[src/rtl/readout_pkg.sv]
// Shared types and helpers for the readout feature framer: FSM state,
// derived widths and the saturating offset-binary quantizer.
package readout_pkg;

    typedef enum logic [1:0] {
        IDLE  = 2'd0,
        ACCUM = 2'd1,
        HOLD  = 2'd2
    } state_e;

    // Accumulator width: a full bin of DECIM samples can never overflow it.
    function automatic int unsigned acc_w(input int unsigned in_w, input int unsigned decim);
        return in_w + $clog2(decim);
    endfunction

    function automatic int unsigned vec_w(input int unsigned nbins, input int unsigned qbits);
        return 2 * nbins * qbits;
    endfunction

    // Shift, clamp to the signed QBITS range, then re-bias to 0..2^QBITS-1.
    function automatic logic [31:0] quantize(input logic signed [63:0] avg,
                                             input int unsigned       qshift,
                                             input int unsigned       qbits);
        logic signed [63:0] q;
        logic signed [63:0] hi;
        logic signed [63:0] lo;
        q  = avg >>> qshift;
        hi = (64'sd1 <<< (qbits - 1)) - 64'sd1;
        lo = -(64'sd1 <<< (qbits - 1));
        if (q > hi) begin
            q = hi;
        end else if (q < lo) begin
            q = lo;
        end
        return 32'(q - lo);
    endfunction

endpackage

[src/rtl/readout_feature_framer_if.sv]
// Sample-in / feature-vector-out bundle of the readout feature framer.
interface readout_feature_framer_if #(
    parameter int unsigned IN_W  = 14,
    parameter int unsigned VEC_W = 64
);
    logic                    shot_start;
    logic                    s_valid;
    logic signed [IN_W-1:0]  s_i;
    logic signed [IN_W-1:0]  s_q;
    logic                    m_valid;
    logic                    m_ready;
    logic [VEC_W-1:0]        m_data;
    logic                    shot_drop;
    logic                    busy;

    modport master (
        output shot_start, s_valid, s_i, s_q, m_ready,
        input  m_valid, m_data, shot_drop, busy
    );

    modport slave (
        input  shot_start, s_valid, s_i, s_q, m_ready,
        output m_valid, m_data, shot_drop, busy
    );
endinterface

[src/rtl/bin_quantizer.sv]
// Boxcar accumulator for one channel; on the last sample of a bin it
// registers the quantized bin average and reseeds for the next bin.
module bin_quantizer
    import readout_pkg::*;
#(
    parameter int unsigned IN_W   = 14,
    parameter int unsigned DECIM  = 8,
    parameter int unsigned QBITS  = 2,
    parameter int unsigned QSHIFT = 10
) (
    input  logic                   clk,
    input  logic                   rst_n,
    input  logic                   clr,
    input  logic                   seed,
    input  logic                   add,
    input  logic                   last,
    input  logic signed [IN_W-1:0] sample,
    output logic [QBITS-1:0]       code
);
    localparam int unsigned ACC_W = acc_w(IN_W, DECIM);
    localparam int unsigned LOG2D = $clog2(DECIM);

    logic signed [ACC_W-1:0] acc;
    logic signed [ACC_W-1:0] sum_c;
    logic signed [ACC_W-1:0] avg_c;

    assign sum_c = acc + ACC_W'(sample);
    assign avg_c = sum_c >>> LOG2D;

    // clr has priority so a restarting shot can seed with its first sample.
    always_ff @(posedge clk or negedge rst_n) begin
        if (!rst_n) begin
            acc  <= '0;
            code <= '0;
        end else if (clr) begin
            acc <= seed ? ACC_W'(sample) : '0;
        end else if (add) begin
            if (last) begin
                acc  <= '0;
                code <= QBITS'(quantize(64'(avg_c), QSHIFT, QBITS));
            end else begin
                acc <= sum_c;
            end
        end
    end

endmodule

[src/rtl/readout_feature_framer.sv]
// Bins the I/Q sample stream of one readout shot into NBINS quantized
// features and presents the packed vector over a valid/ready handshake.
module readout_feature_framer
    import readout_pkg::*;
#(
    parameter int unsigned IN_W   = 14,
    parameter int unsigned DECIM  = 8,
    parameter int unsigned NBINS  = 16,
    parameter int unsigned QBITS  = 2,
    parameter int unsigned QSHIFT = 10
) (
    input  logic                    clk,
    input  logic                    rst_n,
    readout_feature_framer_if.slave bus
);
    localparam int unsigned VEC_W = vec_w(NBINS, QBITS);
    localparam int unsigned CNT_W = $clog2(DECIM);
    localparam int unsigned BIN_W = (NBINS > 1) ? $clog2(NBINS) : 1;

    state_e             state;
    state_e             state_d;
    logic [CNT_W-1:0]   samp_cnt;
    logic [BIN_W-1:0]   bin_cnt;
    logic               clr_c;
    logic               seed_c;
    logic               add_c;
    logic               last_c;
    logic               pack_pend;
    logic [BIN_W-1:0]   pack_bin;
    logic [QBITS-1:0]   code_i;
    logic [QBITS-1:0]   code_q;
    logic               m_valid_r;
    logic [VEC_W-1:0]   m_data_r;
    logic               shot_drop_r;
    logic               busy_r;

    assign bus.m_valid   = m_valid_r;
    assign bus.m_data    = m_data_r;
    assign bus.shot_drop = shot_drop_r;
    assign bus.busy      = busy_r;

    always_ff @(posedge clk or negedge rst_n) begin
        if (!rst_n) begin
            state <= IDLE;
        end else begin
            state <= state_d;
        end
    end

    // Next state plus datapath strobes; outside ACCUM the accumulators are held clear.
    always_comb begin
        state_d = state;
        clr_c   = 1'b1;
        seed_c  = 1'b0;
        add_c   = 1'b0;
        last_c  = 1'b0;
        case (state)
            IDLE: begin
                if (bus.shot_start) begin
                    state_d = ACCUM;
                    seed_c  = bus.s_valid;
                end
            end
            ACCUM: begin
                clr_c  = bus.shot_start;
                seed_c = bus.shot_start && bus.s_valid;
                add_c  = !bus.shot_start && bus.s_valid;
                last_c = add_c && (samp_cnt == CNT_W'(DECIM - 1));
                if (last_c && (bin_cnt == BIN_W'(NBINS - 1))) begin
                    state_d = HOLD;
                end
            end
            HOLD: begin
                if (m_valid_r && bus.m_ready) begin
                    state_d = IDLE;
                end
            end
            default: state_d = IDLE;
        endcase
    end

    // Sample and bin counters; a seeded restart has already consumed sample 0.
    always_ff @(posedge clk or negedge rst_n) begin
        if (!rst_n) begin
            samp_cnt  <= '0;
            bin_cnt   <= '0;
            pack_pend <= 1'b0;
            pack_bin  <= '0;
        end else begin
            pack_pend <= last_c;
            pack_bin  <= bin_cnt;
            if (clr_c) begin
                samp_cnt <= seed_c ? CNT_W'(1) : '0;
                bin_cnt  <= '0;
            end else if (add_c) begin
                if (last_c) begin
                    samp_cnt <= '0;
                    bin_cnt  <= (bin_cnt == BIN_W'(NBINS - 1)) ? '0 : bin_cnt + BIN_W'(1);
                end else begin
                    samp_cnt <= samp_cnt + CNT_W'(1);
                end
            end
        end
    end

    bin_quantizer #(
        .IN_W   (IN_W),
        .DECIM  (DECIM),
        .QBITS  (QBITS),
        .QSHIFT (QSHIFT)
    ) u_quant_i (
        .clk    (clk),
        .rst_n  (rst_n),
        .clr    (clr_c),
        .seed   (seed_c),
        .add    (add_c),
        .last   (last_c),
        .sample (bus.s_i),
        .code   (code_i)
    );

    bin_quantizer #(
        .IN_W   (IN_W),
        .DECIM  (DECIM),
        .QBITS  (QBITS),
        .QSHIFT (QSHIFT)
    ) u_quant_q (
        .clk    (clk),
        .rst_n  (rst_n),
        .clr    (clr_c),
        .seed   (seed_c),
        .add    (add_c),
        .last   (last_c),
        .sample (bus.s_q),
        .code   (code_q)
    );

    // Codes land one cycle after their bin closes, so the last bin and m_valid arrive together.
    always_ff @(posedge clk or negedge rst_n) begin
        if (!rst_n) begin
            m_data_r <= '0;
        end else begin
            for (int b = 0; b < int'(NBINS); b++) begin
                if (pack_pend && (pack_bin == BIN_W'(b))) begin
                    m_data_r[(2 * b) * int'(QBITS) +: QBITS]     <= code_i;
                    m_data_r[(2 * b + 1) * int'(QBITS) +: QBITS] <= code_q;
                end
            end
        end
    end

    always_ff @(posedge clk or negedge rst_n) begin
        if (!rst_n) begin
            m_valid_r   <= 1'b0;
            shot_drop_r <= 1'b0;
            busy_r      <= 1'b0;
        end else begin
            m_valid_r   <= (state == HOLD) && (state_d == HOLD);
            shot_drop_r <= (state == HOLD) && bus.shot_start;
            busy_r      <= (state_d != IDLE);
        end
    end

endmodule

[src/flat_wrapper.sv]
// flat-port wrapper written by rule: the top's interface ports become plain ports
module readout_feature_framer_flat import readout_pkg::*;
#(
    parameter int unsigned IN_W   = 14,
    parameter int unsigned DECIM  = 8,
    parameter int unsigned NBINS  = 16,
    parameter int unsigned QBITS  = 2,
    parameter int unsigned QSHIFT = 10
)
  (clk, rst_n, bus_shot_start, bus_s_valid, bus_s_i, bus_s_q, bus_m_ready, bus_m_valid, bus_m_data, bus_shot_drop, bus_busy);
  readout_feature_framer_if #(.IN_W(IN_W), .VEC_W((2 * NBINS * QBITS))) bus_i ();
  input  logic clk;
  input  logic rst_n;
  input wire logic [$bits(bus_i.shot_start)-1:0] bus_shot_start;
  input wire logic [$bits(bus_i.s_valid)-1:0] bus_s_valid;
  input wire logic [$bits(bus_i.s_i)-1:0] bus_s_i;
  input wire logic [$bits(bus_i.s_q)-1:0] bus_s_q;
  input wire logic [$bits(bus_i.m_ready)-1:0] bus_m_ready;
  output wire logic [$bits(bus_i.m_valid)-1:0] bus_m_valid;
  output wire logic [$bits(bus_i.m_data)-1:0] bus_m_data;
  output wire logic [$bits(bus_i.shot_drop)-1:0] bus_shot_drop;
  output wire logic [$bits(bus_i.busy)-1:0] bus_busy;
  assign bus_i.shot_start = bus_shot_start;
  assign bus_i.s_valid = bus_s_valid;
  assign bus_i.s_i = bus_s_i;
  assign bus_i.s_q = bus_s_q;
  assign bus_i.m_ready = bus_m_ready;
  assign bus_m_valid = bus_i.m_valid;
  assign bus_m_data = bus_i.m_data;
  assign bus_shot_drop = bus_i.shot_drop;
  assign bus_busy = bus_i.busy;
  readout_feature_framer #(.IN_W(IN_W), .DECIM(DECIM), .NBINS(NBINS), .QBITS(QBITS), .QSHIFT(QSHIFT)) u_core (.clk(clk), .rst_n(rst_n), .bus(bus_i));
endmodule
[config.mk]
export PLATFORM = asap7
export DESIGN_NAME = readout_feature_framer_flat
export DESIGN_NICKNAME = d
export VERILOG_FILES = /design/src/rtl/readout_pkg.sv /design/src/rtl/readout_feature_framer_if.sv /design/src/rtl/bin_quantizer.sv /design/src/rtl/readout_feature_framer.sv /design/src/flat_wrapper.sv
export SDC_FILE = /design/constraint.sdc
export NUM_CORES = 1
export LEC_CHECK = 0
export ABC_AREA = 1
export BUFFER_PORTS_ARGS = -buffer_cell BUFx2_ASAP7_75t_R
export CORE_ASPECT_RATIO = 0.75
export CORE_UTILIZATION = 45
export CORNER = BC
export CTS_BUF_LIST = BUFx16f_ASAP7_75t_R
export CTS_CLUSTER_SIZE = 25
export DETAILED_ROUTE_END_ITERATION = 6
export PLACE_DENSITY = 0.73
export SKIP_LAST_GASP = 1
export SLEW_MARGIN = 20
export SYNTH_ARGS = -nofsm -noshare
export SYNTH_HDL_FRONTEND = slang
export SYNTH_HIERARCHICAL = 1
export SYNTH_MINIMUM_KEEP_SIZE = 0
export SYNTH_SLANG_ARGS = --single-unit
[constraint.sdc]
# times in ps, capacitances in fF
create_clock -name clk -period 305 [get_ports clk]
set_input_delay 15.25 -clock clk [delete_from_list [all_inputs] [get_ports clk]]
set_output_delay 15.25 -clock clk [all_outputs]
set_load 5 [all_outputs]
==> metrics.txt, run 1 <==
die outline area=370 sq um; global-route total usage across every layer=8.82%; launching element type of the critical path=register; final net count=1295; vias per inst=6.66; class of the most critical setup path=reg -> reg; hold path depth=4; transition time of the tightest slew-check pin=128 ps; time the worst path needs with I/O delays and setup=248 ps; Setup TNS=0 ps; ant diodes=0; Die Ht=16.9 um; first-pass GRT wire length=4210 um; M3 routed wirelength=1150 um; Die Width=21.9 um; HPWL after detailed placement=1990 um; maximum number of pins on one net before global-route repair=45; number of buffers created by CTS=17; H-tree depth reported by CTS=4; antenna viol nets, final=0; number of optimization iterations in the first detailed-route pass=4; WP buf/inv=1; flip-flop and latch count after synthesis=119; Worst Setup Slack post-DPL=64.2 ps; max_cap viols=0; pwr/cell area=21700 nW/um^2; number of instances in the synthesized netlist=1048; Most used DFF post-synth=DFFASRHQNx1; DR DRC count=0; crit-path max cell delay=38 ps; post-CTS resize count=0; sequential area share after synthesis=33.8%; Max rail drop VDD=8.08 mV; Boundary Pins=100; std cell rows=54; number of cells traversed by the worst register-to-register path=11; share of cells above drive strength 1=25.5%; starting utilization of the core area=46.2%; post-synthesis instance area=133 sq um; reg2reg setup slack=57 ps; worst-case clock buffer depth=2; data required time of the critical path=335 ps; Filler Cells Inserted=1501; hold path startpoint=bus_s_q[6]; Seq. cell area=45.1 sq um; setup repair bufs after CTS=0; final routed wire length divided by cell count=1.90 um; run status=finished, final reports clean; Final Setup Violations=0; type of the most critical hold path=in -> reg; crit path launch=u_core/u_quant_q/acc[0]; chain of cells forming the critical path=INVx1, NAND2x1, FAx1, NAND2x2, NOR2x2, NOR2x2, OAI21x1, AOI21x1, XOR2x2, AOI21x1, OAI21x1; Root Buffer=BUFx16f; relative area change from synthesis to final layout=16.1%; clock sink count=119; share of flip-flops with an asynchronous set or reset=100%; clock transition at the registers of the reported paths=10 ps; number of distinct library cells after synthesis=35; startpoint of the most critical register-to-register path=u_core/u_quant_q/acc[0]; mean post-synth cell area=0.127 sq um; count of port buffers added during placement=99; Detail Route M4 WL=226 um; Slew Viols, Final=0; post-route M2 wirelength=1180 um; RR Endpoint=u_core/u_quant_q/code[0]; crit path setup slack, layout=56.9 ps; fin crit share=81.3%; last weighted congestion value of the routability-driven placer=0.571; RSZ-0062 raised after global routing=false; P_leak=83.1 nW; clock tree from TritonCTS=done; final hold viol count=0; kind of cell with the highest combined delay on the critical path=simple AND/OR/NAND/NOR gates; area inside the core boundary=289 sq um; nature of the critical path endpoint=register; headroom to the max-slew limit=60.1%; skew final=6.18 ps; slowest cell on the critical path=DFFASRHQNx1; via count of the first global-routing pass=8321; number of synthesis warnings=35; arrival time worst endpoint=279 ps; crit-path max FO=4; area taken by multi-input logic gates=75.9 sq um; total number of vias=9192; destination of the worst hold path=u_core/u_quant_q/acc[6]; total grt overflow=0; first-iteration detailed-routing DRC count=148; Final Routed Wirelength=2620 um; clock network latency to the later pin of the worst-skew pair=49 ps; maximum frequency from static timing analysis=4030 MHz
==> worst max-delay path by stage <==
stage / slack [ps] / cells after the start / endpoint
global route: 48 / 11 / u_core/u_quant_q/code[0]
detailed placement: 64 / 11 / u_core/u_quant_q/code[0]
finish: 57 / 11 / u_core/u_quant_q/code[0]
floorplan: 75 / 11 / u_core/u_quant_q/code[0]
global placement: 68 / 11 / u_core/u_quant_q/code[0]
CTS: 58 / 11 / u_core/u_quant_q/code[0]
==> per-stage QoR <==
stage	util, %	cells	instance area [sq um]	total power, mW	hold WS (ps)
CTS	53.6	1381	155	3.36	0.353
global route	53.6	1381	155	3.47	2.97
global placement	50.4	1339	146	2.44	34.1
floorplan	-	1164	138	2.37	-1.65
detailed placement	50.4	1339	146	2.45	33.9
finish	53.6	1381	155	3.36	1.97
==> tightest hold or removal path, stage by stage <==
cell	delay [ps]
BUFx2	16
INVx1	9
OA21x2	16
AOI22x1	6
==> metal layers <==
metal / part of all wire (%) / track usage (%)
M7: 0 / 0
M4: 8.6 / 2.08
M6: 0 / 0
M3: 44 / 15.6
M2: 45 / 23.7
M5: 2.6 / 2.05
==> kinds of logic (layout without fill, tap and decap cells) <==
logic type | after synthesis | after routing | share of synthesized area [%]
other | 3 | 119 | 0.0983
and+or+nand+nor | 362 | 362 | 26.8
adders and majority gates | 2 | 2 | 0.306
DFF | 119 | 119 | 33.8
buffers and inverters | 225 | 334 | 9.21
xor gates and xnor gates | 58 | 58 | 7.15
AOI/OAI and AO/OA | 279 | 279 | 22.6
==> cell usage after synthesis, drive strengths merged, types with 3 or more instances <==
master | instances | area (sq um)
AND2 | 11 | 0.962
AND3 | 8 | 0.758
AO21 | 88 | 7.70
AO32 | 4 | 0.467
AOI21 | 42 | 4.90
AOI22 | 26 | 3.79
BUF | 38 | 3.82
DFFASRHQN | 119 | 45.1
INV | 187 | 8.47
NAND2 | 155 | 15.7
NAND3 | 14 | 2.25
NOR2 | 163 | 15.0
OA21 | 50 | 5.10
OAI21 | 64 | 7.46
OR2 | 8 | 0.700
TIEHI | 3 | 0.131
XNOR2 | 30 | 5.04
XOR2 | 28 | 4.49
==> final cells by class <==
type,instances,area share [%]
flip-flops and latches,119,29.1
inverters,187,5.47
clock buffers,17,3.52
clock inverters,15,1.99
repair buffers,115,5.55
tie cells,119,3.36
multi-input cells,701,49.0
well taps,108,2.03
==> cells in the final DEF (no fill, tap or decap), types with 16 or more instances in the layout <==
cell	Yosys	layout
NAND2x2	36	36
AOI22x1	26	26
XNOR2x1	16	16
NAND2x1	119	119
OA21x2	50	50
DFFASRHQNx1	119	119
INVx1	175	175
NOR2x1	150	150
BUFx2	16	108
AOI21x1	42	42
XOR2x2	28	28
OAI21x1	64	64
AO21x1	88	88
BUFx16f	0	17
TIEHIx1	3	119
==> registers in the layout, indices dropped and copies added (netlist names), 3 cells and up <==
name / count
u_core/bus.m_data: 64
u_core/u_quant_i/acc: 17
u_core/pack_bin: 4
u_core/u_quant_q/acc: 17
u_core/samp_cnt: 3
u_core/bin_cnt: 4
==> what timing repair did <==
action                                 4_1_cts  5_1_grt
setup endpoints to repair                    0        0
hold buffers                                10        0
endpoints found under the hold margin       52        0
==> power breakdown <==
group          total, mW  internal, mW  switching [mW]
logic               1.74         0.689            1.05
clock network      0.907         0.549           0.359
registers          0.714         0.537           0.177
total               3.36          1.77            1.59
Note: power is estimated with default switching activity, not from simulation.
==> run 2, diff against run 1 <==
- clock period: 305 -> 240 ps (I/O delays scaled with it)
==> metrics.txt, run 2 (synthesis results as in run 1) <==
Slew Viols, Final=0; first-iteration detailed-routing DRC count=164; worst-case clock buffer depth=2; time the worst path needs with I/O delays and setup=235 ps; type of the most critical hold path=in -> reg; commonest cells after routing, fill and taps aside=173 x INVx1, 150 x NOR2x1, 119 x DFFASRHQNx1, 119 x TIEHIx1, 118 x NAND2x1; data required time of the critical path=271 ps; final routed wire length divided by cell count=1.85 um; headroom to the max-slew limit=54.5%; HPWL after detailed placement=2010 um; global-route total usage across every layer=8.85%; vias per inst=6.62; nature of the critical path endpoint=register; antenna viol nets, final=0; share of cells above drive strength 1=27.5%; number of cells traversed by the worst register-to-register path=11; max_cap viols=0; area inside the core boundary=289 sq um; crit-path max FO=4; run status=finished, final reports clean; P_leak=85.0 nW; Worst Setup Slack post-DPL=5.76 ps; die outline area=370 sq um; last weighted congestion value of the routability-driven placer=0.571; DR DRC count=0; Final Setup Violations=0; launching element type of the critical path=register; fin crit share=97.8%; Max rail drop VDD=10.1 mV; clock sink count=119; crit path setup slack, layout=5.20 ps; starting utilization of the core area=46.2%; final net count=1326; most common cell after layout, fill and taps aside=INVx1; count of port buffers added during placement=99; pwr/cell area=27700 nW/um^2; Root Buffer=BUFx16f; total number of vias=9352; number of optimization iterations in the first detailed-route pass=4; number of buffers created by CTS=17; clock transition at the registers of the reported paths=13 ps; Die Width=21.9 um; final hold viol count=0; relative area change from synthesis to final layout=17.5%; total grt overflow=0; std cell rows=54; worst-case hold slack=1.86 ps; hold path depth=4; H-tree depth reported by CTS=4; class of the most critical setup path=reg -> reg; Die Ht=16.9 um; transition time of the tightest slew-check pin=146 ps; ant diodes=0; clock tree from TritonCTS=done; Boundary Pins=100; maximum frequency from static timing analysis=4260 MHz; via count of the first global-routing pass=8436; maximum number of pins on one net before global-route repair=47; clock network latency to the later pin of the worst-skew pair=49 ps; Final Routed Wirelength=2610 um; skew final=6.41 ps; first-pass GRT wire length=4230 um; max FFs per register=64; arrival time worst endpoint=266 ps
## run 2: changes by cell type in the layout (fill, tap and decap cells not counted), sizes merged
cell,before,now
BUF,132,163
CKINVDC,7,4
INV,195,198
## run 2: repair_timing
action | CTS | global route
hold buffers | 18 | 0
setup buffers | 0 | 8
pin swaps | 1 | 10
gates resized for setup | 0 | 3
endpoints found under the setup margin | 1 | 5
endpoints found under the hold margin | 63 | 0
cloned | 0 | 0
## run 2: where the power goes
part | switching, mW | internal (mW) | total [mW]
Sequential | 0.183 | 0.682 | 0.865
Combinational | 1.40 | 0.950 | 2.35
Clock | 0.433 | 0.688 | 1.12
Total | 2.02 | 2.32 | 4.34
## run 2: layer usage
| layer | GRT usage [%] | wire (um) | share of wire [%] | vias to the layer above |
|---|---|---|---|---|
| M5 | 2.19 | 69 | 2.6 | 0 |
| M4 | 2.24 | 238 | 9.1 | 64 |
| M6 | 0 | 0 | 0 | 0 |
| M3 | 15.3 | 1110 | 43 | 511 |
| M1 | - | - | - | 3610 |
| M7 | 0 | 0 | 0 | - |
| M2 | 24.0 | 1190 | 46 | 5167 |
## run 2: worst paths after layout
kind | start | end | slack [ps]
setup / recovery | u_core/u_quant_i/acc[0] | u_core/u_quant_i/code[0] | 5
hold / removal | bus_s_i[6] | u_core/u_quant_i/acc[6] | 2
setup reg to reg | u_core/u_quant_i/acc[0] | u_core/u_quant_i/code[0] | 5
hold reg to reg | u_core/bin_cnt[3] | u_core/pack_bin[3] | 40
max in group asynchronous | rst_n | u_core/bus.m_data[53] | 166
min in group asynchronous | rst_n | u_core/u_quant_i/acc[13] | 8
## run 2: critical path, cell delays in order (launching register included)
cell	delay (ps)
DFFASRHQNx1	42
INVx2	12
NAND2x2	10
FAx1	29
NAND2x2	13
NOR2x2	12
NOR2x2	11
OAI21x1	19
AOI21x1	12
XOR2x2	32
AOI21x1	11
OAI21x1	10
## run 2: cell type report
type	count	area, sq um
fill	1499	132
multi-input combinational	701	75.9
sequential	119	45.1
timing repair buffer	146	11.2
inverter	187	8.50
clock buffer	17	5.45
tie	119	5.21
tap	108	3.15
clock inverter	15	2.23
## run 2: per-stage QoR
stage / std cells / setup TNS, ps / utilization, % / instance area (sq um) / power [mW]
after global routing: 1412 / -1.26 / 54.3 / 157 / 4.48
after floorplan: 1164 / 0 / - / 138 / 3.02
final: 1412 / 0 / 54.3 / 157 / 4.34
after CTS: 1404 / 0 / 54.0 / 156 / 4.30
after global placement: 1354 / 0 / 50.9 / 147 / 3.15
after detailed placement: 1354 / 0 / 50.9 / 147 / 3.17
==> run 3, diff against run 2 <==
- CORE_UTILIZATION: 45 -> 61
- PLACE_DENSITY: 0.73 -> 0.91
==> metrics.txt, run 3 (synthesis results as in run 1) <==
vias per inst=6.89; time the worst path needs with I/O delays and setup=236 ps; pwr/cell area=27900 nW/um^2; most common cell after layout, fill and taps aside=INVx1; slowest cell on the critical path=DFFASRHQNx1; via count of the first global-routing pass=8656; final cell count without fillers=1390; clock network latency to the later pin of the worst-skew pair=47 ps; share of cells above drive strength 1=27.1%; count of port buffers added during placement=99; clock tree from TritonCTS=done; starting utilization of the core area=61.8%; global-route total usage across every layer=11.7%; total number of vias=9573; relative area change from synthesis to final layout=16.8%; WP buf/inv=2; headroom to the max-slew limit=48.6%; H-tree depth reported by CTS=4; class of the most critical setup path=reg -> reg; Boundary Pins=100; first-pass GRT wire length=4230 um; final routed wire length divided by cell count=1.91 um; Root Buffer=BUFx16f; total grt overflow=0; run status=finished, final reports clean; P_leak=84.7 nW; maximum number of pins on one net before global-route repair=50; kind of cell with the highest combined delay on the critical path=simple AND/OR/NAND/NOR gates; data required time of the critical path=270 ps; Final Routed Wirelength=2650 um; max_cap viols=0; crit-path max cell delay=57 ps; clock transition at the registers of the reported paths=9 ps; Cells after DPL=1341; number of optimization iterations in the first detailed-route pass=4; post-route M2 wirelength=1000 um; skew final=4.75 ps; DR DRC count=0; Detail Route M4 WL=336 um; std cell rows=47; clock sink count=119; crit-path max FO=9; final hold viol count=0; M3 routed wirelength=1240 um; type of the most critical hold path=in -> async; Setup TNS=0 ps; Slew Viols, Final=0; Core Util, Final=72.2%; Filler Cells Inserted=1005; Max rail drop VDD=10.4 mV; die outline area=282 sq um; launching element type of the critical path=register; number of buffers created by CTS=17; commonest cells after routing, fill and taps aside=174 x INVx1, 150 x NOR2x1, 119 x DFFASRHQNx1, 119 x TIEHIx1, 117 x NAND2x1; first-iteration detailed-routing DRC count=129; ant diodes=0; cell repeated most along the worst path=NAND2x2; crit path setup slack, layout=3.78 ps; last weighted congestion value of the routability-driven placer=0.561; Seq. cell area=45.1 sq um; maximum frequency from static timing analysis=4230 MHz; nature of the critical path endpoint=register; transition time of the tightest slew-check pin=165 ps; Die Ht=14.8 um; area inside the core boundary=216 sq um; Worst Setup Slack post-DPL=4.30 ps; area taken by multi-input logic gates=76.0 sq um; worst-case clock buffer depth=2; worst-case hold slack=1.77 ps; RSZ-0062 raised after global routing=false; Die Width=19.1 um; arrival time worst endpoint=266 ps; final net count=1318; HPWL after detailed placement=1960 um; max FFs per register=64; antenna viol nets, final=0; Final Setup Violations=0; fin crit share=98.4%; chain of cells forming the critical path=NAND2x2, NOR2x2, NAND2x2, INVx6, NOR2x1, BUFx3, AND2x2, OA21x2, OA22x2
==> run 3: cell count changes in the layout (fill, tap and decap cells not counted) <==
cell / change
CKINVDCx5p33: -1
INVx3: -3
NAND2x1: -1
CKINVDCx6p67: +1
BUFx6f: -1
BUFx2: -5
INVx1: +1
NAND2x2: +1
BUFx3: -2
INVx5: +2
==> run 3: final cells by class <==
class | instances | share of cell area [%]
multi-input combinational | 701 | 48.8
sequential | 119 | 29.0
timing repair buffer | 138 | 6.75
inverter | 187 | 5.46
clock buffer | 17 | 3.50
tie | 119 | 3.34
tap | 94 | 1.76
clock inverter | 15 | 1.47
==> run 3: path summary, 6_finish.rpt <==
kind | end | from | slack (ps) | cells after the start
max in group asynchronous | u_core/bus.m_data[23] | rst_n | 142 | 4
min in group clk | u_core/u_quant_q/acc[10] | bus_s_q[10] | 2 | 4
worst max register to register | u_core/u_quant_i/acc[2] | u_core/state[1] | 4 | 9
worst max-delay path | u_core/u_quant_i/acc[2] | u_core/state[1] | 4 | 9
worst min register to register | u_core/pack_bin[3] | u_core/bin_cnt[3] | 40 | 1
worst min-delay path | u_core/samp_cnt[0] | rst_n | 2 | 3
==> run 3: metrics by stage <==
| stage | power [mW] | instance area, sq um |
|---|---|---|
| final | 4.34 | 156 |
| after global routing | 4.47 | 156 |
| after CTS | 4.31 | 155 |
| after detailed placement | 3.17 | 147 |
| after global placement | 3.14 | 147 |
| after floorplan | 3.02 | 138 |
==> run 3: metal layers <==
metal / global-route usage [%] / share of wire, % / vias to the layer above
M7: 0 / 0 / -
M4: 2.94 / 13 / 63
M2: 29.3 / 38 / 5195
M5: 2.95 / 2.6 / 0
M1: - / - / 3592
M3: 22.3 / 47 / 723
M6: 0 / 0 / 0
==> run 3: power by group <==
part | leakage (nW) | internal [mW] | total (mW) | switching (mW)
sequential | 12.6 | 0.682 | 0.865 | 0.183
clock | 6.67 | 0.689 | 1.13 | 0.440
combinational | 65.5 | 0.938 | 2.35 | 1.41
==> run 3: worst reg2reg max path, stage delays in order, from the launching register on <==
cell and delay [ps]:
DFFASRHQNx1 57, NAND2x2 18, NOR2x2 17, NAND2x2 19, INVx6 10, NOR2x1 16
BUFx3 28, AND2x2 21, OA21x2 16, OA22x2 17
==> run 3: what timing repair did <==
| item | 4_1_cts | 5_1_grt |
|---|---|---|
| gates resized for setup | 0 | 4 |
| hold endpoints to repair | 60 | 0 |
| pin swaps | 2 | 8 |
| setup buffers | 1 | 3 |
| endpoints found under the setup margin | 2 | 8 |
| hold buffers | 13 | 0 |
